This design was run with a modified .lib file in place of the original IHP SG13G2 PDK's. Gate delays, capacitances and power were changed (see the excerpt below), so these are not the results of the original IHP SG13G2. The PDK's .lef, .gds and wire RC files are unchanged.

==> src/rtl/mem_ctrl_if.sv <==
// Bundle of the IF/MEM request handshakes and the byte-wide RAM port.
//   slave  : the controller side (mem_ctrl) - takes requests and ram_din,
//            drives the RAM strobes, done pulses and read data.
//   master : the pipeline/RAM side - drives requests and ram_din.
interface mem_ctrl_if;
    logic        if_req;
    logic [31:0] if_addr;
    logic        flush_in;
    logic        mem_req;
    logic        mem_we;
    logic [31:0] mem_addr;
    logic [1:0]  mem_len;
    logic [31:0] mem_wdata;
    logic [7:0]  ram_din;
    logic [31:0] ram_addr;
    logic        ram_we;
    logic [7:0]  ram_dout;
    logic        if_done;
    logic [31:0] if_data;
    logic        mem_done;
    logic [31:0] mem_rdata;

    modport slave (
        input  if_req, if_addr, flush_in, mem_req, mem_we, mem_addr, mem_len, mem_wdata,
               ram_din,
        output ram_addr, ram_we, ram_dout, if_done, if_data, mem_done, mem_rdata
    );

    modport master (
        output if_req, if_addr, flush_in, mem_req, mem_we, mem_addr, mem_len, mem_wdata,
               ram_din,
        input  ram_addr, ram_we, ram_dout, if_done, if_data, mem_done, mem_rdata
    );
endinterface

==> src/rtl/mem_ctrl.sv <==
// Byte-serial memory controller arbitrating an instruction-fetch port and a
// load/store port onto a single 8-bit RAM with 1-cycle read latency.
// Ports:
//   clk_in  - clock, all state changes on the rising edge
//   rst_in  - asynchronous active-low reset
//   bus     - mem_ctrl_if.slave: IF/MEM requests, done pulses, read data and
//             the RAM address/strobe/data lines
// The MEM port has priority. Reads take n+2 cycles from grant to done,
// writes n+1, where n is 1, 2 or 4 bytes.
module mem_ctrl (
    input  logic     clk_in,
    input  logic     rst_in,
    mem_ctrl_if.slave bus
);

    typedef enum logic [2:0] {StIdle, StIfRd, StMemRd, StMemWr, StDone} state_e;

    state_e      state_q, state_d;
    logic [2:0]  cnt_q, cnt_d;
    logic [2:0]  n_q, n_d;
    logic [31:0] base_q, base_d;
    logic [31:0] wdata_q, wdata_d;
    logic        is_mem_q, is_mem_d;
    logic [31:0] buf_q, buf_d;
    logic [31:0] if_data_q, if_data_d;
    logic [31:0] mem_rdata_q, mem_rdata_d;

    logic [31:0] ram_addr_c;
    logic        ram_we_c;
    logic [7:0]  ram_dout_c;
    logic        if_done_c;
    logic        mem_done_c;
    logic [1:0]  byte_idx;

    // Byte slot filled by the ram_din arriving this cycle (address issued at cnt-1).
    assign byte_idx = cnt_q[1:0] - 2'd1;

    always_comb begin
        state_d     = state_q;
        cnt_d       = cnt_q;
        n_d         = n_q;
        base_d      = base_q;
        wdata_d     = wdata_q;
        is_mem_d    = is_mem_q;
        buf_d       = buf_q;
        if_data_d   = if_data_q;
        mem_rdata_d = mem_rdata_q;
        ram_addr_c  = 32'd0;
        ram_we_c    = 1'b0;
        ram_dout_c  = 8'd0;
        if_done_c   = 1'b0;
        mem_done_c  = 1'b0;

        unique case (state_q)
            StIdle: begin
                cnt_d = 3'd0;
                if (bus.mem_req) begin
                    base_d   = bus.mem_addr;
                    wdata_d  = bus.mem_wdata;
                    is_mem_d = 1'b1;
                    buf_d    = 32'd0;
                    unique case (bus.mem_len)
                        2'd0:    n_d = 3'd1;
                        2'd1:    n_d = 3'd2;
                        default: n_d = 3'd4;
                    endcase
                    state_d = bus.mem_we ? StMemWr : StMemRd;
                end else if (bus.if_req && !bus.flush_in) begin
                    base_d   = bus.if_addr;
                    is_mem_d = 1'b0;
                    buf_d    = 32'd0;
                    n_d      = 3'd4;
                    state_d  = StIfRd;
                end
            end

            StIfRd, StMemRd: begin
                if (state_q == StIfRd && bus.flush_in) begin
                    state_d = StIdle;
                    cnt_d   = 3'd0;
                end else begin
                    if (cnt_q < n_q) begin
                        ram_addr_c = base_q + {29'd0, cnt_q};
                    end
                    if (cnt_q != 3'd0) begin
                        buf_d[{byte_idx, 3'b000} +: 8] = bus.ram_din;
                    end
                    if (cnt_q == n_q) begin
                        // Result registers load on entry to DONE so data is valid with the pulse.
                        state_d = StDone;
                        cnt_d   = 3'd0;
                        if (is_mem_q) begin
                            mem_rdata_d = buf_d;
                        end else begin
                            if_data_d = buf_d;
                        end
                    end else begin
                        cnt_d = cnt_q + 3'd1;
                    end
                end
            end

            StMemWr: begin
                ram_we_c   = 1'b1;
                ram_addr_c = base_q + {29'd0, cnt_q};
                ram_dout_c = wdata_q[{cnt_q[1:0], 3'b000} +: 8];
                if (cnt_q == n_q - 3'd1) begin
                    state_d = StDone;
                    cnt_d   = 3'd0;
                end else begin
                    cnt_d = cnt_q + 3'd1;
                end
            end

            StDone: begin
                if_done_c  = !is_mem_q;
                mem_done_c = is_mem_q;
                state_d    = StIdle;
            end

            default: begin
                state_d = StIdle;
                cnt_d   = 3'd0;
            end
        endcase
    end

    always_ff @(posedge clk_in or negedge rst_in) begin
        if (!rst_in) begin
            state_q     <= StIdle;
            cnt_q       <= 3'd0;
            n_q         <= 3'd0;
            base_q      <= 32'd0;
            wdata_q     <= 32'd0;
            is_mem_q    <= 1'b0;
            buf_q       <= 32'd0;
            if_data_q   <= 32'd0;
            mem_rdata_q <= 32'd0;
        end else begin
            state_q     <= state_d;
            cnt_q       <= cnt_d;
            n_q         <= n_d;
            base_q      <= base_d;
            wdata_q     <= wdata_d;
            is_mem_q    <= is_mem_d;
            buf_q       <= buf_d;
            if_data_q   <= if_data_d;
            mem_rdata_q <= mem_rdata_d;
        end
    end

    // RAM strobes and done pulses decode straight from the registered state,
    // so reset forces them to zero immediately.
    assign bus.ram_addr  = ram_addr_c;
    assign bus.ram_we    = ram_we_c;
    assign bus.ram_dout  = ram_dout_c;
    assign bus.if_done   = if_done_c;
    assign bus.mem_done  = mem_done_c;
    assign bus.if_data   = if_data_q;
    assign bus.mem_rdata = mem_rdata_q;

endmodule

==> src/flat_wrapper.sv <==
// flat-port wrapper written by rule: the top's interface ports become plain ports
module mem_ctrl_flat 
  (clk_in, rst_in, bus_if_req, bus_if_addr, bus_flush_in, bus_mem_req, bus_mem_we, bus_mem_addr, bus_mem_len, bus_mem_wdata, bus_ram_din, bus_ram_addr, bus_ram_we, bus_ram_dout, bus_if_done, bus_if_data, bus_mem_done, bus_mem_rdata);
  mem_ctrl_if bus_i ();
  input  logic clk_in;
  input  logic rst_in;
  input wire logic [$bits(bus_i.if_req)-1:0] bus_if_req;
  input wire logic [$bits(bus_i.if_addr)-1:0] bus_if_addr;
  input wire logic [$bits(bus_i.flush_in)-1:0] bus_flush_in;
  input wire logic [$bits(bus_i.mem_req)-1:0] bus_mem_req;
  input wire logic [$bits(bus_i.mem_we)-1:0] bus_mem_we;
  input wire logic [$bits(bus_i.mem_addr)-1:0] bus_mem_addr;
  input wire logic [$bits(bus_i.mem_len)-1:0] bus_mem_len;
  input wire logic [$bits(bus_i.mem_wdata)-1:0] bus_mem_wdata;
  input wire logic [$bits(bus_i.ram_din)-1:0] bus_ram_din;
  output wire logic [$bits(bus_i.ram_addr)-1:0] bus_ram_addr;
  output wire logic [$bits(bus_i.ram_we)-1:0] bus_ram_we;
  output wire logic [$bits(bus_i.ram_dout)-1:0] bus_ram_dout;
  output wire logic [$bits(bus_i.if_done)-1:0] bus_if_done;
  output wire logic [$bits(bus_i.if_data)-1:0] bus_if_data;
  output wire logic [$bits(bus_i.mem_done)-1:0] bus_mem_done;
  output wire logic [$bits(bus_i.mem_rdata)-1:0] bus_mem_rdata;
  assign bus_i.if_req = bus_if_req;
  assign bus_i.if_addr = bus_if_addr;
  assign bus_i.flush_in = bus_flush_in;
  assign bus_i.mem_req = bus_mem_req;
  assign bus_i.mem_we = bus_mem_we;
  assign bus_i.mem_addr = bus_mem_addr;
  assign bus_i.mem_len = bus_mem_len;
  assign bus_i.mem_wdata = bus_mem_wdata;
  assign bus_i.ram_din = bus_ram_din;
  assign bus_ram_addr = bus_i.ram_addr;
  assign bus_ram_we = bus_i.ram_we;
  assign bus_ram_dout = bus_i.ram_dout;
  assign bus_if_done = bus_i.if_done;
  assign bus_if_data = bus_i.if_data;
  assign bus_mem_done = bus_i.mem_done;
  assign bus_mem_rdata = bus_i.mem_rdata;
  mem_ctrl u_core (.clk_in(clk_in), .rst_in(rst_in), .bus(bus_i));
endmodule
==> config.mk <==
export PLATFORM = ihp-sg13g2
export DESIGN_NAME = mem_ctrl_flat
export DESIGN_NICKNAME = d
export VERILOG_FILES = /design/src/rtl/mem_ctrl_if.sv /design/src/rtl/mem_ctrl.sv /design/src/flat_wrapper.sv
export SDC_FILE = /design/constraint.sdc
export NUM_CORES = 1
export LEC_CHECK = 0
export BUFFER_PORTS_ARGS = -buffer_cell sg13g2_buf_4
export CORE_MARGIN = 35
export CORE_UTILIZATION = 60
export CTS_BUF_LIST = sg13g2_buf_8
export DETAILED_ROUTE_END_ITERATION = 7
export HOLD_SLACK_MARGIN = 0.12
export LIB_FILES = /design/modified/sg13g2_stdcell_typ_1p20V_25C.lib
export PLACE_DENSITY_LB_ADDON = 0.2
export SYNTH_ARGS = -nofsm -noshare
export SYNTH_HDL_FRONTEND = slang
export SYNTH_SLANG_ARGS = --single-unit
==> constraint.sdc <==
create_clock -name clk_in -period 2.1 [get_ports clk_in]
set_input_delay 0.42 -clock clk_in [delete_from_list [all_inputs] [get_ports clk_in]]
set_output_delay 0.42 -clock clk_in [all_outputs]
set_load 0.01 [all_outputs]
==> ihp-sg13g2_excerpts/config.mk <==
# From ihp-sg13g2/config.mk (excerpt)
# The design's config.mk overrides what is set with ?=.
export DONT_USE_CELLS += \
sg13g2_lgcp_1 \
sg13g2_sighold \
sg13g2_slgcp_1 \
sg13g2_dfrbp_2
export IO_PLACER_V ?= Metal2
export IO_PLACER_H ?= Metal3
export MIN_ROUTING_LAYER    ?= Metal2
export MAX_ROUTING_LAYER    ?= Metal5
==> ihp-sg13g2_excerpts/tech.lef <==
# From ihp-sg13g2/lef/sg13g2_tech.lef (excerpt)
LAYER Metal1
  TYPE ROUTING ;
  DIRECTION HORIZONTAL ;
  PITCH 0.42 ;
  WIDTH 0.16 ;
END Metal1
LAYER Metal2
  TYPE ROUTING ;
  DIRECTION VERTICAL ;
  PITCH 0.48 ;
  WIDTH 0.20 ;
END Metal2
LAYER Metal3
  TYPE ROUTING ;
  DIRECTION HORIZONTAL ;
  PITCH 0.42 ;
  WIDTH 0.20 ;
END Metal3
LAYER Metal4
  TYPE ROUTING ;
  DIRECTION VERTICAL ;
  PITCH 0.48 ;
  WIDTH 0.20 ;
END Metal4
LAYER Metal5
  TYPE ROUTING ;
  DIRECTION HORIZONTAL ;
  PITCH 0.42 ;
  WIDTH 0.20 ;
END Metal5
# From ihp-sg13g2/lef/sg13g2_stdcell.lef (excerpt)
SITE CoreSite
  CLASS CORE ;
  SIZE 0.48 BY 3.78 ;
END CoreSite
==> ihp-sg13g2_excerpts/setRC.tcl <==
# From ihp-sg13g2/setRC.tcl (excerpt)
# kohm/um and pF/um, for estimates until the routed wires are extracted.
set_layer_rc -layer Metal2 -resistance 2.53519E-03 -capacitance 1.69121E-04
set_layer_rc -layer Metal3 -resistance 1.54329E-03 -capacitance 1.82832E-04
set_layer_rc -layer Metal4 -resistance 6.31424E-04 -capacitance 1.66454E-04
set_layer_rc -layer Metal5 -resistance 6.84051E-04 -capacitance 8.57431E-05
set_wire_rc -signal -resistance 2.07259E-03 -capacitance 1.73072E-04
set_wire_rc -clock -resistance 2.48603E-03 -capacitance 1.44812E-04
==> ihp-sg13g2_excerpts/modified/cells.lib <==
/* modified .lib (not the original values) */
/* Excerpt of the modified library that the flow read. Cells: for some kinds of gate, the type with
   the most instances after synthesis of the first run. It also covers part of the worst setup path
   after layout of the first run. Delay tables are given for some arcs of that path, cut to the rows
   and columns near its slews and loads. Further tables are examples, with their first few index
   points only. Everything else is left out. */
/* /design/modified/sg13g2_stdcell_typ_1p20V_25C.lib (modified) */
library (sg13g2_stdcell_typ_1p20V_25C) {
  delay_model : table_lookup;
  capacitive_load_unit (1,pf);
  leakage_power_unit : "1pW";
  time_unit : "1ns";
  voltage_unit : "1V";
  nom_voltage : 1.2;
  power_lut_template (POWER_7x7ds1) {
    variable_1 : input_transition_time;
    variable_2 : total_output_net_capacitance;
  }
  lu_table_template (TIMING_DELAY_7x7ds1) {
    variable_1 : input_net_transition;
    variable_2 : total_output_net_capacitance;
  }
  power_lut_template (passive_POWER_7x1ds1) {
    variable_1 : input_transition_time;
  }
  cell (sg13g2_a21oi_1) {
    area : 9.072;
    cell_leakage_power : 114.477;
    pin (Y) {
      direction : "output";
      function : "!((A1*A2)+B1)";
    }
    pin (A1) {
      direction : "input";
      capacitance : 0.00283308;
      rise_capacitance : 0.00280676;
      fall_capacitance : 0.0028594;
    }
    pin (A2) {
      direction : "input";
      capacitance : 0.00286652;
      rise_capacitance : 0.00291007;
      fall_capacitance : 0.00282297;
    }
    pin (B1) {
      direction : "input";
      capacitance : 0.00270559;
      rise_capacitance : 0.00277187;
      fall_capacitance : 0.00263932;
    }
  }
  cell (sg13g2_a21oi_2) {
    area : 14.5152;
    pin (Y) {
      direction : "output";
      function : "!((A1*A2)+B1)";
      timing () {
        related_pin : "A2";
        timing_sense : negative_unate;
        timing_type : combinational;
        cell_rise (TIMING_DELAY_7x7ds1) {
          index_1 ("0.0186, 0.0966");
          index_2 ("0.001, 0.0468, 0.078");
          values ( \
            "0.033657, 0.122577, 0.182195", \
            "0.0518421, 0.144445, 0.204147" \
          );
        }
      }
    }
    pin (A1) {
      direction : "input";
      capacitance : 0.00546426;
      rise_capacitance : 0.00541262;
      fall_capacitance : 0.00551588;
    }
    pin (A2) {
      direction : "input";
      capacitance : 0.00571546;
      rise_capacitance : 0.00580108;
      fall_capacitance : 0.00562985;
    }
    pin (B1) {
      direction : "input";
      capacitance : 0.0053017;
      rise_capacitance : 0.00543475;
      fall_capacitance : 0.00516865;
    }
  }
  cell (sg13g2_and2_1) {
    area : 9.072;
    cell_leakage_power : 116.969;
    pin (X) {
      direction : "output";
      function : "(A*B)";
    }
    pin (A) {
      direction : "input";
      capacitance : 0.0019832;
      rise_capacitance : 0.00198461;
      fall_capacitance : 0.00198178;
    }
    pin (B) {
      direction : "input";
      capacitance : 0.00197817;
      rise_capacitance : 0.00201981;
      fall_capacitance : 0.00193654;
    }
  }
  cell (sg13g2_and4_1) {
    area : 14.5152;
    pin (X) {
      direction : "output";
      function : "(A*B*C*D)";
      timing () {
        related_pin : "D";
        timing_sense : positive_unate;
        timing_type : combinational;
        cell_rise (TIMING_DELAY_7x7ds1) {
          index_1 ("0.0186, 0.0966");
          index_2 ("0.001, 0.0234, 0.039");
          values ( \
            "0.146652, 0.233641, 0.281444", \
            "0.176, 0.26339, 0.31106" \
          );
        }
      }
    }
    pin (A) {
      direction : "input";
      capacitance : 0.00184842;
      rise_capacitance : 0.00183799;
      fall_capacitance : 0.00185885;
    }
    pin (B) {
      direction : "input";
      capacitance : 0.00194672;
      rise_capacitance : 0.0019736;
      fall_capacitance : 0.00191982;
    }
    pin (C) {
      direction : "input";
      capacitance : 0.00194313;
      rise_capacitance : 0.00197728;
      fall_capacitance : 0.00190898;
    }
    pin (D) {
      direction : "input";
      capacitance : 0.00194934;
      rise_capacitance : 0.00199085;
      fall_capacitance : 0.00190782;
    }
  }
  cell (sg13g2_buf_1) {
    area : 7.2576;
    cell_leakage_power : 101.492;
    pin (X) {
      direction : "output";
      function : "A";
    }
    pin (A) {
      direction : "input";
      capacitance : 0.00172018;
      rise_capacitance : 0.00174247;
      fall_capacitance : 0.00169788;
    }
  }
  cell (sg13g2_buf_4) {
    area : 14.5152;
    pin (X) {
      direction : "output";
      function : "A";
      timing () {
        related_pin : "A";
        timing_sense : positive_unate;
        timing_type : combinational;
        cell_rise (TIMING_DELAY_7x7ds1) {
          index_1 ("0.0186, 0.0966");
          index_2 ("0.001, 0.0936");
          values ( \
            "0.0488953, 0.101066", \
            "0.0776678, 0.130654" \
          );
        }
      }
    }
    pin (A) {
      direction : "input";
      capacitance : 0.00281363;
      rise_capacitance : 0.00293299;
      fall_capacitance : 0.00269428;
    }
  }
  cell (sg13g2_dfrbpq_1) {
    area : 48.9888;
    cell_leakage_power : 648.355;
    pin (Q) {
      direction : "output";
      function : "IQ";
      timing () {
        related_pin : "CLK";
        timing_sense : non_unate;
        timing_type : rising_edge;
        cell_rise (TIMING_DELAY_7x7ds1) {
          index_1 ("0.0186, 0.0966");
          index_2 ("0.0234, 0.039, 0.0648");
          values ( \
            "0.186107, 0.222492, 0.282863", \
            "0.21815, 0.254633, 0.314703" \
          );
        }
      }
    }
    pin (CLK) {
      direction : "input";
      capacitance : 0.0025758;
      rise_capacitance : 0.0027615;
      fall_capacitance : 0.00235916;
      internal_power () {
        rise_power (passive_POWER_7x1ds1) {
          index_1 ("0.0186, 0.0966");
          values ( \
            "0.00894791, 0.00863501" \
          );
        }
      }
    }
    pin (D) {
      direction : "input";
      capacitance : 0.00132025;
      rise_capacitance : 0.00131086;
      fall_capacitance : 0.00132964;
    }
    pin (RESET_B) {
      direction : "input";
      capacitance : 0.00473059;
      rise_capacitance : 0.00473983;
      fall_capacitance : 0.00472289;
    }
    ff (IQ,IQN) {
      clear : "RESET_B'";
      clocked_on : "CLK";
      next_state : "D";
    }
  }
  cell (sg13g2_inv_1) {
    area : 5.4432;
    cell_leakage_power : 52.9227;
    pin (Y) {
      direction : "output";
      function : "!(A)";
      timing () {
        related_pin : "A";
        timing_sense : negative_unate;
        timing_type : combinational;
        cell_rise (TIMING_DELAY_7x7ds1) {
          index_1 ("0.0186, 0.0966, 0.174");
          index_2 ("0.001, 0.0234");
          values ( \
            "0.0222099, 0.0916887", \
            "0.0430201, 0.137569", \
            "0.053416, 0.173912" \
          );
        }
      }
    }
    pin (A) {
      direction : "input";
      capacitance : 0.00318287;
      rise_capacitance : 0.00324031;
      fall_capacitance : 0.00312544;
    }
  }
  cell (sg13g2_mux2_1) {
    area : 18.144;
    cell_leakage_power : 209.388;
    pin (X) {
      direction : "output";
      function : "(!S*A0)+(S*A1)";
      timing () {
        related_pin : "A0";
        timing_sense : positive_unate;
        timing_type : combinational;
        cell_rise (TIMING_DELAY_7x7ds1) {
          index_1 ("0.0186, 0.0966");
          index_2 ("0.001, 0.0234, 0.039");
          values ( \
            "0.0730967, 0.138437, 0.179507", \
            "0.105955, 0.171603, 0.212762" \
          );
        }
      }
      internal_power () {
        related_pin : "S";
        rise_power (POWER_7x7ds1) {
          index_1 ("0.0186, 0.0966");
          index_2 ("0.001, 0.0234");
          values ( \
            "0.0112552, 0.0117271", \
            "0.0111419, 0.0115899" \
          );
        }
      }
    }
    pin (A0) {
      direction : "input";
      capacitance : 0.00272494;
      rise_capacitance : 0.00276655;
      fall_capacitance : 0.00268332;
    }
    pin (A1) {
      direction : "input";
      capacitance : 0.00282692;
      rise_capacitance : 0.00286836;
      fall_capacitance : 0.00278547;
    }
    pin (S) {
      direction : "input";
      capacitance : 0.0049493;
      rise_capacitance : 0.00499466;
      fall_capacitance : 0.00490395;
    }
  }
  cell (sg13g2_nand2_1) {
    area : 7.2576;
    cell_leakage_power : 115.369;
    pin (Y) {
      direction : "output";
      function : "!(A*B)";
    }
    pin (A) {
      direction : "input";
      capacitance : 0.00225103;
      rise_capacitance : 0.00228356;
      fall_capacitance : 0.00221849;
    }
    pin (B) {
      direction : "input";
      capacitance : 0.00232293;
      rise_capacitance : 0.0024149;
      fall_capacitance : 0.00223096;
    }
  }
  cell (sg13g2_nand4_1) {
    area : 10.8864;
    pin (Y) {
      direction : "output";
      function : "!(A*B*C*D)";
      timing () {
        related_pin : "C";
        timing_sense : negative_unate;
        timing_type : combinational;
        cell_fall (TIMING_DELAY_7x7ds1) {
          index_1 ("0.0186, 0.0966");
          index_2 ("0.0234, 0.039");
          values ( \
            "0.177409, 0.261938", \
            "0.1981, 0.282918" \
          );
        }
      }
    }
    pin (A) {
      direction : "input";
      capacitance : 0.0022394;
      rise_capacitance : 0.00226393;
      fall_capacitance : 0.00221487;
    }
    pin (B) {
      direction : "input";
      capacitance : 0.00234807;
      rise_capacitance : 0.00242344;
      fall_capacitance : 0.00227268;
    }
    pin (C) {
      direction : "input";
      capacitance : 0.00236267;
      rise_capacitance : 0.00244797;
      fall_capacitance : 0.00227738;
    }
    pin (D) {
      direction : "input";
      capacitance : 0.00233949;
      rise_capacitance : 0.00243459;
      fall_capacitance : 0.00224439;
    }
  }
  cell (sg13g2_nor2b_1) {
    area : 9.072;
    cell_leakage_power : 203.202;
    pin (Y) {
      direction : "output";
      function : "!(A+!B_N)";
      timing () {
        related_pin : "A";
        timing_sense : negative_unate;
        timing_type : combinational;
        cell_rise (TIMING_DELAY_7x7ds1) {
          index_1 ("0.0186, 0.0966");
          index_2 ("0.001, 0.0234, 0.039");
          values ( \
            "0.0254318, 0.121023, 0.185944", \
            "0.041943, 0.146419, 0.211423" \
          );
        }
      }
      internal_power () {
        related_pin : "B_N";
        rise_power (POWER_7x7ds1) {
          index_1 ("0.0186, 0.0966, 0.174");
          index_2 ("0.001, 0.0234, 0.039");
          values ( \
            "0.00471511, 0.00489586, 0.00488295", \
            "0.00460744, 0.0048388, 0.00494004", \
            "0.0045714, 0.0047839, 0.00479128" \
          );
        }
      }
    }
    pin (A) {
      direction : "input";
      capacitance : 0.00309889;
      rise_capacitance : 0.00317722;
      fall_capacitance : 0.00302055;
    }
    pin (B_N) {
      direction : "input";
      capacitance : 0.00240189;
      rise_capacitance : 0.0024339;
      fall_capacitance : 0.00236988;
    }
  }
  cell (sg13g2_o21ai_1) {
    area : 9.072;
    cell_leakage_power : 212.755;
    pin (Y) {
      direction : "output";
      function : "!((A1+A2)*B1)";
      timing () {
        related_pin : "A1";
        timing_sense : negative_unate;
        timing_type : combinational;
        cell_rise (TIMING_DELAY_7x7ds1) {
          index_1 ("0.0186, 0.0966, 0.174");
          index_2 ("0.001, 0.0234");
          values ( \
            "0.0461206, 0.154303", \
            "0.0657903, 0.176662", \
            "0.07858, 0.195798" \
          );
        }
      }
    }
    pin (A1) {
      direction : "input";
      capacitance : 0.00252866;
      rise_capacitance : 0.00259813;
      fall_capacitance : 0.00245919;
    }
    pin (A2) {
      direction : "input";
      capacitance : 0.00250545;
      rise_capacitance : 0.00264566;
      fall_capacitance : 0.00236525;
    }
    pin (B1) {
      direction : "input";
      capacitance : 0.00240722;
      rise_capacitance : 0.00247472;
      fall_capacitance : 0.00233973;
    }
  }
  cell (sg13g2_or3_1) {
    area : 12.7008;
    cell_leakage_power : 168.254;
    pin (X) {
      direction : "output";
      function : "(A+B+C)";
      timing () {
        related_pin : "B";
        timing_sense : positive_unate;
        timing_type : combinational;
        cell_fall (TIMING_DELAY_7x7ds1) {
          index_1 ("0.174, 0.3294, 0.6408");
          index_2 ("0.001, 0.0234");
          values ( \
            "0.177169, 0.254006", \
            "0.209146, 0.28931", \
            "0.253286, 0.340232" \
          );
        }
      }
    }
    pin (A) {
      direction : "input";
      capacitance : 0.00199756;
      rise_capacitance : 0.0020057;
      fall_capacitance : 0.00198942;
    }
    pin (B) {
      direction : "input";
      capacitance : 0.00194628;
      rise_capacitance : 0.00197457;
      fall_capacitance : 0.00191798;
    }
    pin (C) {
      direction : "input";
      capacitance : 0.00185037;
      rise_capacitance : 0.00192453;
      fall_capacitance : 0.00177622;
    }
  }
  cell (sg13g2_xor2_1) {
    area : 14.5152;
    cell_leakage_power : 308.644;
    pin (X) {
      direction : "output";
      function : "(A^B)";
      timing () {
        related_pin : "A";
        timing_sense : non_unate;
        timing_type : combinational;
        cell_rise (TIMING_DELAY_7x7ds1) {
          index_1 ("0.0186, 0.0966, 0.174");
          index_2 ("0.001, 0.0234, 0.039");
          values ( \
            "0.0446319, 0.144907, 0.213585", \
            "0.0663781, 0.170063, 0.238965", \
            "0.079686, 0.191239, 0.260717" \
          );
        }
      }
    }
    pin (A) {
      direction : "input";
      capacitance : 0.00551546;
      rise_capacitance : 0.0055811;
      fall_capacitance : 0.0054498;
    }
    pin (B) {
      direction : "input";
      capacitance : 0.00493019;
      rise_capacitance : 0.0050081;
      fall_capacitance : 0.00485227;
    }
  }
}
The following results are with the modified .lib, not the original.
[Cells and area after synthesis of the first run, for the excerpt's cell types]
Instances and area
  dfrbpq_1: number 170, area 8328.1 µm²
  mux2_1: number 138, area 2503.9 µm²
  nor2b_1: number 66, area 598.8 µm²
  buf_1: number 56, area 406.4 µm²
  a21oi_1: number 51, area 462.7 µm²
  o21ai_1: number 46, area 417.3 µm²
  nand2_1: number 43, area 312.1 µm²
  inv_1: number 17, area 92.5 µm²
  and2_1: number 16, area 145.2 µm²
  xor2_1: number 15, area 217.7 µm²
  nand4_1: number 15, area 163.3 µm²
  or3_1: number 8, area 101.6 µm²
  and4_1: number 5, area 72.6 µm²
  buf_4: number 5, area 72.6 µm²
  a21oi_2: number 3, area 43.5 µm²
  types not in the excerpt (16): number 156, area 1968.5 µm²
  all cells: number 810, area 15906.7 µm²

[Worst setup path after layout of the first run, arc by arc]
With extracted wires. A load is pins plus wire; the timer also models wire resistance, so a delay can differ from the table's value at that load.
Launch
  path type: reg-to-output
  clock arrival at the launching flip-flop: 0.1807 ns
Arcs
  dfrbpq_1: arc CLK to Q, transitions rise to rise, input wire delay 0.0000 ns, slew at the input 0.0188 ns, output load 0.0260 pF, cell delay 0.1921 ns, output arrival 0.3728 ns
  and4_1: arc B to X, transitions rise to rise, input wire delay 0.0003 ns, slew at the input 0.0935 ns, output load 0.0154 pF, cell delay 0.2200 ns, output arrival 0.5931 ns
  and4_1: arc D to X, transitions rise to rise, input wire delay 0.0002 ns, slew at the input 0.0897 ns, output load 0.0141 pF, cell delay 0.2244 ns, output arrival 0.8177 ns
  nand4_1: arc C to Y, transitions rise to fall, input wire delay 0.0001 ns, slew at the input 0.0839 ns, output load 0.0313 pF, cell delay 0.2374 ns, output arrival 1.0552 ns
  or3_1: arc B to X, transitions fall to fall, input wire delay 0.0008 ns, slew at the input 0.2508 ns, output load 0.0078 pF, cell delay 0.2169 ns, output arrival 1.2729 ns
  a21oi_2: arc A2 to Y, transitions fall to rise, input wire delay 0.0001 ns, slew at the input 0.0506 ns, output load 0.0059 pF, cell delay 0.0508 ns, output arrival 1.3237 ns
  buf_4: arc A to X, transitions rise to rise, input wire delay 0.0000 ns, slew at the input 0.0401 ns, output load 0.0144 pF, cell delay 0.0643 ns, output arrival 1.3881 ns
At the end point
  arrival time: 1.3883 ns
  data required time: 1.6800 ns
  setup slack: 0.2917 ns

The following results are with the modified .lib, not the original.
==> results by group, run 1 <==
Synthesis
  – Syn Inst Count: 810
  – Net count after synthesis: 922
  – Part of the Yosys area used for sequential elements: 52.4%
  – Synth unique cells: 31
  – Synth warn: 1
  – Synthesized flop and latch total: 170
  – Post-Syn Area per Cell: 19.6 µm²
  – Cell area after synthesis: 15,900 µm²

STA
  – Max-fanout violation count: 1
  – Layout Skew: 0.00619 ns
  – Setup TNS Final: 0 ns
  – Highest attainable clock frequency: 553 MHz
  – Setup-failing EPs final: 0
  – Slew Limit Headroom: 84.8%
  – Pins over their slew limit: 0
  – Final worst-path cycle share: 86.1%
  – Final Hold Fails: 0
  – Clock period minus worst slack: 1.81 ns
  – Worst slack on hold paths: 0.234 ns
  – Post-route setup slack: 0.292 ns
  – Slew at the pin closest to its max-slew limit: 0.380 ns
  – Setup repair after global routing missed its margin: false

Layout
  – Share of post-route cells with drive strength above 1: 25.0%
  – Most frequent cells in the layout: sg13g2_buf_4, sg13g2_dfrbpq_1, sg13g2_mux2_1
  – Cell area after layout: 20,100 µm²
  – Commonest non-fill, non-tap cell in the layout: sg13g2_buf_4
  – Number of inserted diodes: 0
  – Layout Area Growth over Synthesis: 26.3%
  – Final net count: 1,195

Worst setup path
  – CP cell instances: and4_1 > and4_1 > nand4_1 > or3_1 > a21oi_2 > buf_4
  – R2r startpoint: u_core.cnt_q[2]$_DFFE_PN0N_
  – FF-to-FF setup slack: 0.54 ns
  – Endpoint type of the worst setup path: output pin
  – CP peak stage delay: 0.24 ns
  – Buffers and inverters on the worst path: 1
  – Category of the worst setup path launch point: register
  – R2R Path End: u_core.bus.if_data[13]$_DFFE_PN0P_
  – Required time of the critical path: 1.68 ns
  – CP delay by family, top: simple AND/OR/NAND/NOR gates
  – Critical-path top delay cell: sg13g2_nand4_1
  – FF-to-FF path depth: 8
  – Crit-path most repeated cell: sg13g2_and4_1
  – Worst path arrival time: 1.39 ns
  – Worst-path fanout max: 7
  – CP Class: register to output pin

Global routing
  – Maximum number of pins on one net before global-route repair: 17
  – Number of antenna violations at the first check in global routing: 0
  – Remaining global-route overflow: 0
  – GRT Overall Usage: 8.77%
  – Number of global-route vias before repair: 7,323
  – First-pass GRT wire length: 54,600 µm

Route
  – Post-DR vias/cell: 6.29
  – Number of design rule violations left after detail routing: 0
  – Wire length per cell after detailed routing: 33.5 µm
  – Routed Antenna Nets: 0
  – Detailed router's first-iteration violation count: 369
  – Initial DRT Pass Iterations: 4
  – Vias after detailed routing: 6,867
  – Routed WL: 36,500 µm
  – Sum of routed wire segments on Metal2: 19,600 µm
  – Wire length on Metal3: 16,300 µm
  – Metal4 routed WL: 666 µm
  – Uppermost layer routed: Metal5

Placed design
  – Weighted congestion at the end of routability-driven global placement: 0.586
  – Placed Area: 18,900 µm²
  – Port Buf Inserts: 218
  – DP HPWL: 29,600 µm
  – Worst slack at placement: 0.513 ns

Floorplan
  – Ports placed on the boundary: 219
  – Overall die area: 54,200 µm²
  – Initial standard-cell utilization of the core: 61.6%
  – Floorplan die width: 233 µm
  – Area of the placeable core: 25,800 µm²
  – Count of inserted tapcells: 0
  – Core Rows: 42
  – Die height: 233 µm

Clock network
  – Root buffer selected by CTS: sg13g2_buf_8
  – Clock transition at the register clock pins on the worst setup and hold paths after CTS: 0.02 ns
  – Number of H-tree branching levels: 5
  – Clock tree buffer depth: 3
  – Hold buffer count at CTS: 0
  – CTS-repair resized insts: 0
  – Clock latency on the worst-skew pair: 0.18 ns
  – Number of buffers inserted by post-CTS setup repair: 0
  – CTS Buf Count: 49
  – Clock Sink Count: 170
  – CTS tree: done

Min path
  – Worst hold path stage count: 2
  – Launch point of the worst hold path: u_core.base_q[7]$_DFFE_PN0P_
  – Hold EP: u_core.base_q[7]$_DFFE_PN0P_
  – Type of the tightest min-delay check: register to register

Status
  – Status: finished, violations left
  – Failing checks: fanout limit

Run
  – Number of max-cap violations: 0

Power and ir drop
  – Maximum vdd ir drop: 6.77 mV
  – Standby leakage power: 656 nW
  – Total power: 0.0121 W
  – Cell Pwr Density: 601 nW/µm²
registers in the layout, summed over array words and instances, names as in the netlist:
name	flops
u_core.n_q	3
u_core.cnt_q	3
u_core.bus.mem_rdata	32
u_core.buf_q	32
u_core.base_q	32
u_core.is_mem_q	1
u_core.state_q	3
u_core.bus.if_data	32
u_core.wdata_q	32
metal layers:
layer | vias up | track usage (%)
Metal1 | 3486 | -
Metal2 | 3240 | 21.8
Metal3 | 139 | 14.0
Metal4 | 2 | 0
Metal5 | - | 0
synth_stat cells:
cell type        number  area [µm²]
sg13g2_a21o_1        36         457
sg13g2_a21oi_1       51         463
sg13g2_a21oi_2        3        43.5
sg13g2_a221oi_1       6        87.1
sg13g2_a22oi_1        3        32.5
sg13g2_and2_1        16         145
sg13g2_and3_1         1        12.7
sg13g2_and4_1         5        72.6
sg13g2_buf_1         56         406
sg13g2_buf_16         1        45.4
sg13g2_buf_2         13         118
sg13g2_buf_4          5        72.6
sg13g2_buf_8          8         189
sg13g2_dfrbpq_1     170        8330
sg13g2_inv_1         17        92.5
sg13g2_mux2_1       138        2500
sg13g2_mux4_1         8         305
sg13g2_nand2_1       43         312
sg13g2_nand2b_1       6        54.4
sg13g2_nand3_1       11        99.8
sg13g2_nand3b_1       3        38.1
sg13g2_nand4_1       15         163
sg13g2_nor2_1        41         298
sg13g2_nor2b_1       66         599
sg13g2_nor3_1         7        63.5
sg13g2_nor3_2         1        16.3
sg13g2_nor4_1         2        21.8
sg13g2_o21ai_1       46         417
sg13g2_or3_1          8         102
sg13g2_xnor2_1        9         131
sg13g2_xor2_1        15         218
worst max path at each step:
stage | start | slack [ns] | cells after the start | end
after floorplan | u_core.base_q[17]$_DFFE_PN0P_ | 0.73 | 9 | bus_ram_addr[30]
after global placement | bus_flush_in | 0.57 | 9 | bus_ram_addr[26]
after detailed placement | u_core.base_q[17]$_DFFE_PN0P_ | 0.51 | 6 | bus_ram_addr[29]
after CTS | u_core.base_q[17]$_DFFE_PN0P_ | 0.30 | 6 | bus_ram_addr[29]
after global routing | u_core.base_q[17]$_DFFE_PN0P_ | 0.20 | 6 | bus_ram_addr[30]
final | u_core.base_q[17]$_DFFE_PN0P_ | 0.29 | 6 | bus_ram_addr[29]
cells by family (layout without fill, tap and decap cells):
kind of cell / count (synthesis) / after routing / synth area share [%]
flops: 170 / 170 / 52.4
mux: 146 / 146 / 17.7
xor+xnor: 24 / 24 / 2.19
compound gates: 145 / 145 / 9.43
simple gates: 225 / 225 / 12.6
buf+inv: 100 / 381 / 5.81
tightest hold or removal path, stage by stage (launching register included):
cell	delay (ns)
sg13g2_dfrbpq_1	0.16
sg13g2_nand2_1	0.03
sg13g2_o21ai_1	0.02
through the flow:
stage	instances	utilization, %
finish	1091	77.7
global route	1091	77.7
CTS	1091	77.7
detailed placement	1032	73.1
global placement	1032	73.1
floorplan	810	-
where the power goes:
group	internal, W	switching [W]
Sequential	0.00477	0.000504
Clock	0.00210	0.000874
Combinational	0.00222	0.00161
cell type report:
class | instances | area, µm²
Multi-Input combinational cell | 540 | 6660
Fill cell | 989 | 5750
Timing Repair Buffer | 305 | 3800
Clock inverter | 10 | 54.4
Inverter | 17 | 92.5
Clock buffer | 49 | 1160
Sequential cell | 170 | 8330
(Power assumes the default switching activity.)
==> run 2, diff against run 1 <==
--- a/config.mk
+++ b/config.mk
@@ -10,9 +10,11 @@
 export CORE_UTILIZATION = 60
 export CTS_BUF_LIST = sg13g2_buf_8
 export DETAILED_ROUTE_END_ITERATION = 7
+export GPL_TIMING_DRIVEN = 0
 export HOLD_SLACK_MARGIN = 0.12
 export LIB_FILES = /design/modified/sg13g2_stdcell_typ_1p20V_25C.lib
 export PLACE_DENSITY_LB_ADDON = 0.2
+export REMOVE_ABC_BUFFERS = 1
 export SYNTH_ARGS = -nofsm -noshare
 export SYNTH_HDL_FRONTEND = slang
 export SYNTH_SLANG_ARGS = --single-unit
The following results are with the modified .lib, not the original.
==> run 2 against run 1 <==
  * The run still ends with fanout limit unresolved
  * Core utilization is 0.27 points higher
  * Wire length is 3.2% higher
  * Via count is 0.15% higher
==> results by group, run 2 (synthesis gave the netlist of run 1 again) <==
Route
  – Wire length per cell after detailed routing: 34.3 µm (+2.4%)
  – Routed Antenna Nets: 0 (unchanged)
  – Routed WL: 37,700 µm (+3.2%)
  – Vias after detailed routing: 6,877 (+0.15%)
  – Detailed router's first-iteration violation count: 367 (-0.54%)
  – Initial DRT Pass Iterations: 5 (+1)
  – Number of design rule violations left after detail routing: 0 (unchanged)
  – Post-DR vias/cell: 6.25 (-0.67%)

Layout
  – Flip-flop and latch area: 8330 µm² (unchanged)
  – Number of inserted diodes: 0 (unchanged)
  – Layout fillers: 1,009 (+2.0%)
  – Commonest non-fill, non-tap cell in the layout: sg13g2_buf_4
  – Multi-input gate area: 6660 µm² (about the same)
  – Layout Area Growth over Synthesis: 26.7%
  – Layout Cells excl Fill: 1,100 (+0.82%)
  – Final net count: 1,204 (+0.75%)
  – Fin util: 78.0% (+0.27 points)
  – Most frequent cells in the layout: sg13g2_buf_4, sg13g2_dfrbpq_1, sg13g2_mux2_1
  – Share of post-route cells with drive strength above 1: 25.0% (about the same)

STA
  – Pins over their slew limit: 0 (unchanged)
  – Highest attainable clock frequency: 502 MHz (-9.3%)
  – Final worst-path cycle share: 95.0% (+8.8 points)
  – Max-fanout violation count: 1 (unchanged)
  – Slew Limit Headroom: 84.9% (+0.10 points)
  – Final Hold Fails: 0 (unchanged)
  – Setup-failing EPs final: 0 (unchanged)
  – Setup TNS Final: 0 ns (unchanged)
  – Slew at the pin closest to its max-slew limit: 0.378 ns (-0.00262 ns)
  – Setup repair after global routing missed its margin: false
  – Clock period minus worst slack: 1.99 ns (+0.186 ns)
  – Worst slack on hold paths: 0.225 ns (-0.00932 ns)
  – Layout Skew: 0.00409 ns (-0.00209 ns)

Global routing
  – GRT Overall Usage: 8.98% (+0.21 points)
  – Global route hottest layer: Metal2
  – First-pass GRT wire length: 55,300 µm (+1.3%)
  – GR Util Metal3: 14.4% (+0.41 points)
  – Number of global-route vias before repair: 7,160 (-2.2%)
  – Number of antenna violations at the first check in global routing: 0 (unchanged)
  – Global-route Metal4 utilization: 0.0705% (+0.071 points)
  – Maximum number of pins on one net before global-route repair: 17 (unchanged)
  – Remaining global-route overflow: 0 (unchanged)
  – Metal2 track demand over resource in global routing: 22.2% (+0.37 points)

Worst setup path
  – Cell depth of the worst setup path: 11 (+5)
  – Worst-path fanout max: 8 (+1)
  – Endpoint of the worst setup timing path: bus_ram_addr[22]
  – Crit. Startpoint: u_core.cnt_q[1]$_DFFE_PN0N_
  – Endpoint type of the worst setup path: output pin
  – FF-to-FF setup slack: 0.38 ns (-0.16 ns)
  – R2R Path End: u_core.bus.if_data[12]$_DFFE_PN0P_
  – Worst path arrival time: 1.57 ns (+0.18 ns)
  – Required time of the critical path: 1.68 ns (about the same)
  – CP delay by family, top: buffers and inverters
  – R2r startpoint: u_core.cnt_q[1]$_DFFE_PN0N_
  – CP cell instances: buf_1 > buf_2 > buf_1 > nand3_1 > a22oi_1 > buf_1 > and4_2 > buf_1 > nand3b_1 > a21oi_1 > buf_4
  – Category of the worst setup path launch point: register
  – Critical-path top delay cell: sg13g2_and4_2
  – Buffers and inverters on the worst path: 6 (+5)
  – Crit-path most repeated cell: sg13g2_buf_1
  – FF-to-FF path depth: 10 (+2)
  – CP Class: register to output pin
  – CP peak stage delay: 0.25 ns (about the same)

Clock network
  – Clock Sink Count: 170 (unchanged)
  – Clock latency on the worst-skew pair: 0.18 ns (about the same)
  – Root buffer selected by CTS: sg13g2_buf_8
  – Clock tree buffer depth: 3 (unchanged)
  – CTS Buf Count: 49 (unchanged)
  – Hold buffer count at CTS: 0 (unchanged)
  – Clock transition at the register clock pins on the worst setup and hold paths after CTS: 0.02 ns (about the same)
  – CTS tree: done
  – Number of H-tree branching levels: 5 (unchanged)

Power and ir drop
  – Switching component of the power: 0.00302 W (+1.3%)
  – Switching part of the total power: 24.9% (+0.22 points)
  – Cell Pwr Density: 602 nW/µm² (about the same)
  – Clk pwr share: 24.5% (about the same)
  – Share of total power in combinational logic: 32.3% (+0.6 points)
  – Sequential power share: 43.2% (-0.5 points)
  – Internal Pwr Total: 0.00910 W (+0.14%)
  – Total power: 0.0121 W (+0.44%)
  – Maximum vdd ir drop: 8.49 mV (+25%)
  – Standby leakage power: 646 nW (-1.5%)

Status
  – Failing checks: fanout limit
  – Status: finished, violations left

Floorplan
  – Initial standard-cell utilization of the core: 61.6% (unchanged)
  – Floorplan die width: 233 µm (unchanged)
  – Area of the placeable core: 25,800 µm² (unchanged)
  – Core Rows: 42 (unchanged)
  – Ports placed on the boundary: 219 (unchanged)
  – Count of inserted tapcells: 0 (unchanged)
  – Overall die area: 54,200 µm² (unchanged)
  – Die height: 233 µm (unchanged)

Placed design
  – Weighted congestion at the end of routability-driven global placement: 0.588 (+0.39%)
  – Port Buf Inserts: 218 (unchanged)
  – DP HPWL: 30,600 µm (+3.3%)
  – Cell total after placement: 1,038 (+0.58%)

Run
  – Number of max-cap violations: 0 (unchanged)

Min path
  – Type of the tightest min-delay check: register to register
[run 2: cell count changes in the layout (fill, tap and decap cells not counted)]
cell,delta
sg13g2_and4_1,-1
sg13g2_buf_2,+1
sg13g2_and4_2,+1
sg13g2_buf_1,+8
[run 2: final cells by class]
type                       instances  share of cell area, %
sequential                       170                   41.3
clock buffer                      49                   5.73
multi-input combinational        540                   33.0
clock inverter                    10                  0.270
timing repair buffer             314                   19.2
inverter                          17                  0.459
[run 2: power by group through the flow]
stage | Combinational [W] | Sequential, W | Clock [W]
after floorplan | 0.00212 | 0.00521 | 0
after global placement | 0.00361 | 0.00528 | 0
after detailed placement | 0.00392 | 0.00525 | 0
after global routing | 0.00424 | 0.00533 | 0.00313
after CTS | 0.00394 | 0.00524 | 0.00298
final | 0.00392 | 0.00524 | 0.00297
[run 2: layer usage]
layer / vias up / wire (µm)
Metal5: - / 0
Metal4: 0 / 884
Metal3: 158 / 17000
Metal2: 3210 / 19900
Metal1: 3509 / -
[run 2: worst min-delay path by stage]
stage                                   from                       endpoint  slack, ns  cells past startpoint
5_1_grt        u_core.base_q[31]$_DFFE_PN0P_  u_core.base_q[31]$_DFFE_PN0P_       0.24                      2
3_3_place_gp   u_core.base_q[31]$_DFFE_PN0P_  u_core.base_q[31]$_DFFE_PN0P_       0.22                      2
6_report       u_core.base_q[31]$_DFFE_PN0P_  u_core.base_q[31]$_DFFE_PN0P_       0.22                      2
4_1_cts        u_core.base_q[31]$_DFFE_PN0P_  u_core.base_q[31]$_DFFE_PN0P_       0.22                      2
2_1_floorplan  u_core.base_q[31]$_DFFE_PN0P_  u_core.base_q[31]$_DFFE_PN0P_       0.21                      2
3_5_place_dp   u_core.base_q[31]$_DFFE_PN0P_  u_core.base_q[31]$_DFFE_PN0P_       0.22                      2
[run 2: stage by stage]
stage	setup WS [ns]	cell area [µm²]
2_1_floorplan	0.103	15100
3_3_place_gp	-0.557	18200
3_5_place_dp	0.111	18900
4_1_cts	0.00322	20100
5_1_grt	0.00551	20200
6_report	0.106	20200
[run 2: timing repair]
item | 4_1_cts | 5_1_grt
pin swaps | 0 | 1
gates resized for setup | 1 | 3
setup buffers | 0 | 3
endpoints found under the setup margin | 9 | 10
[run 2: tightest hold or removal path: cells and delay by family (launching register included)]
kind	cells	cell delay, ns
simple gates	1	0.02
flops	1	0.15
compound gates	1	0.03
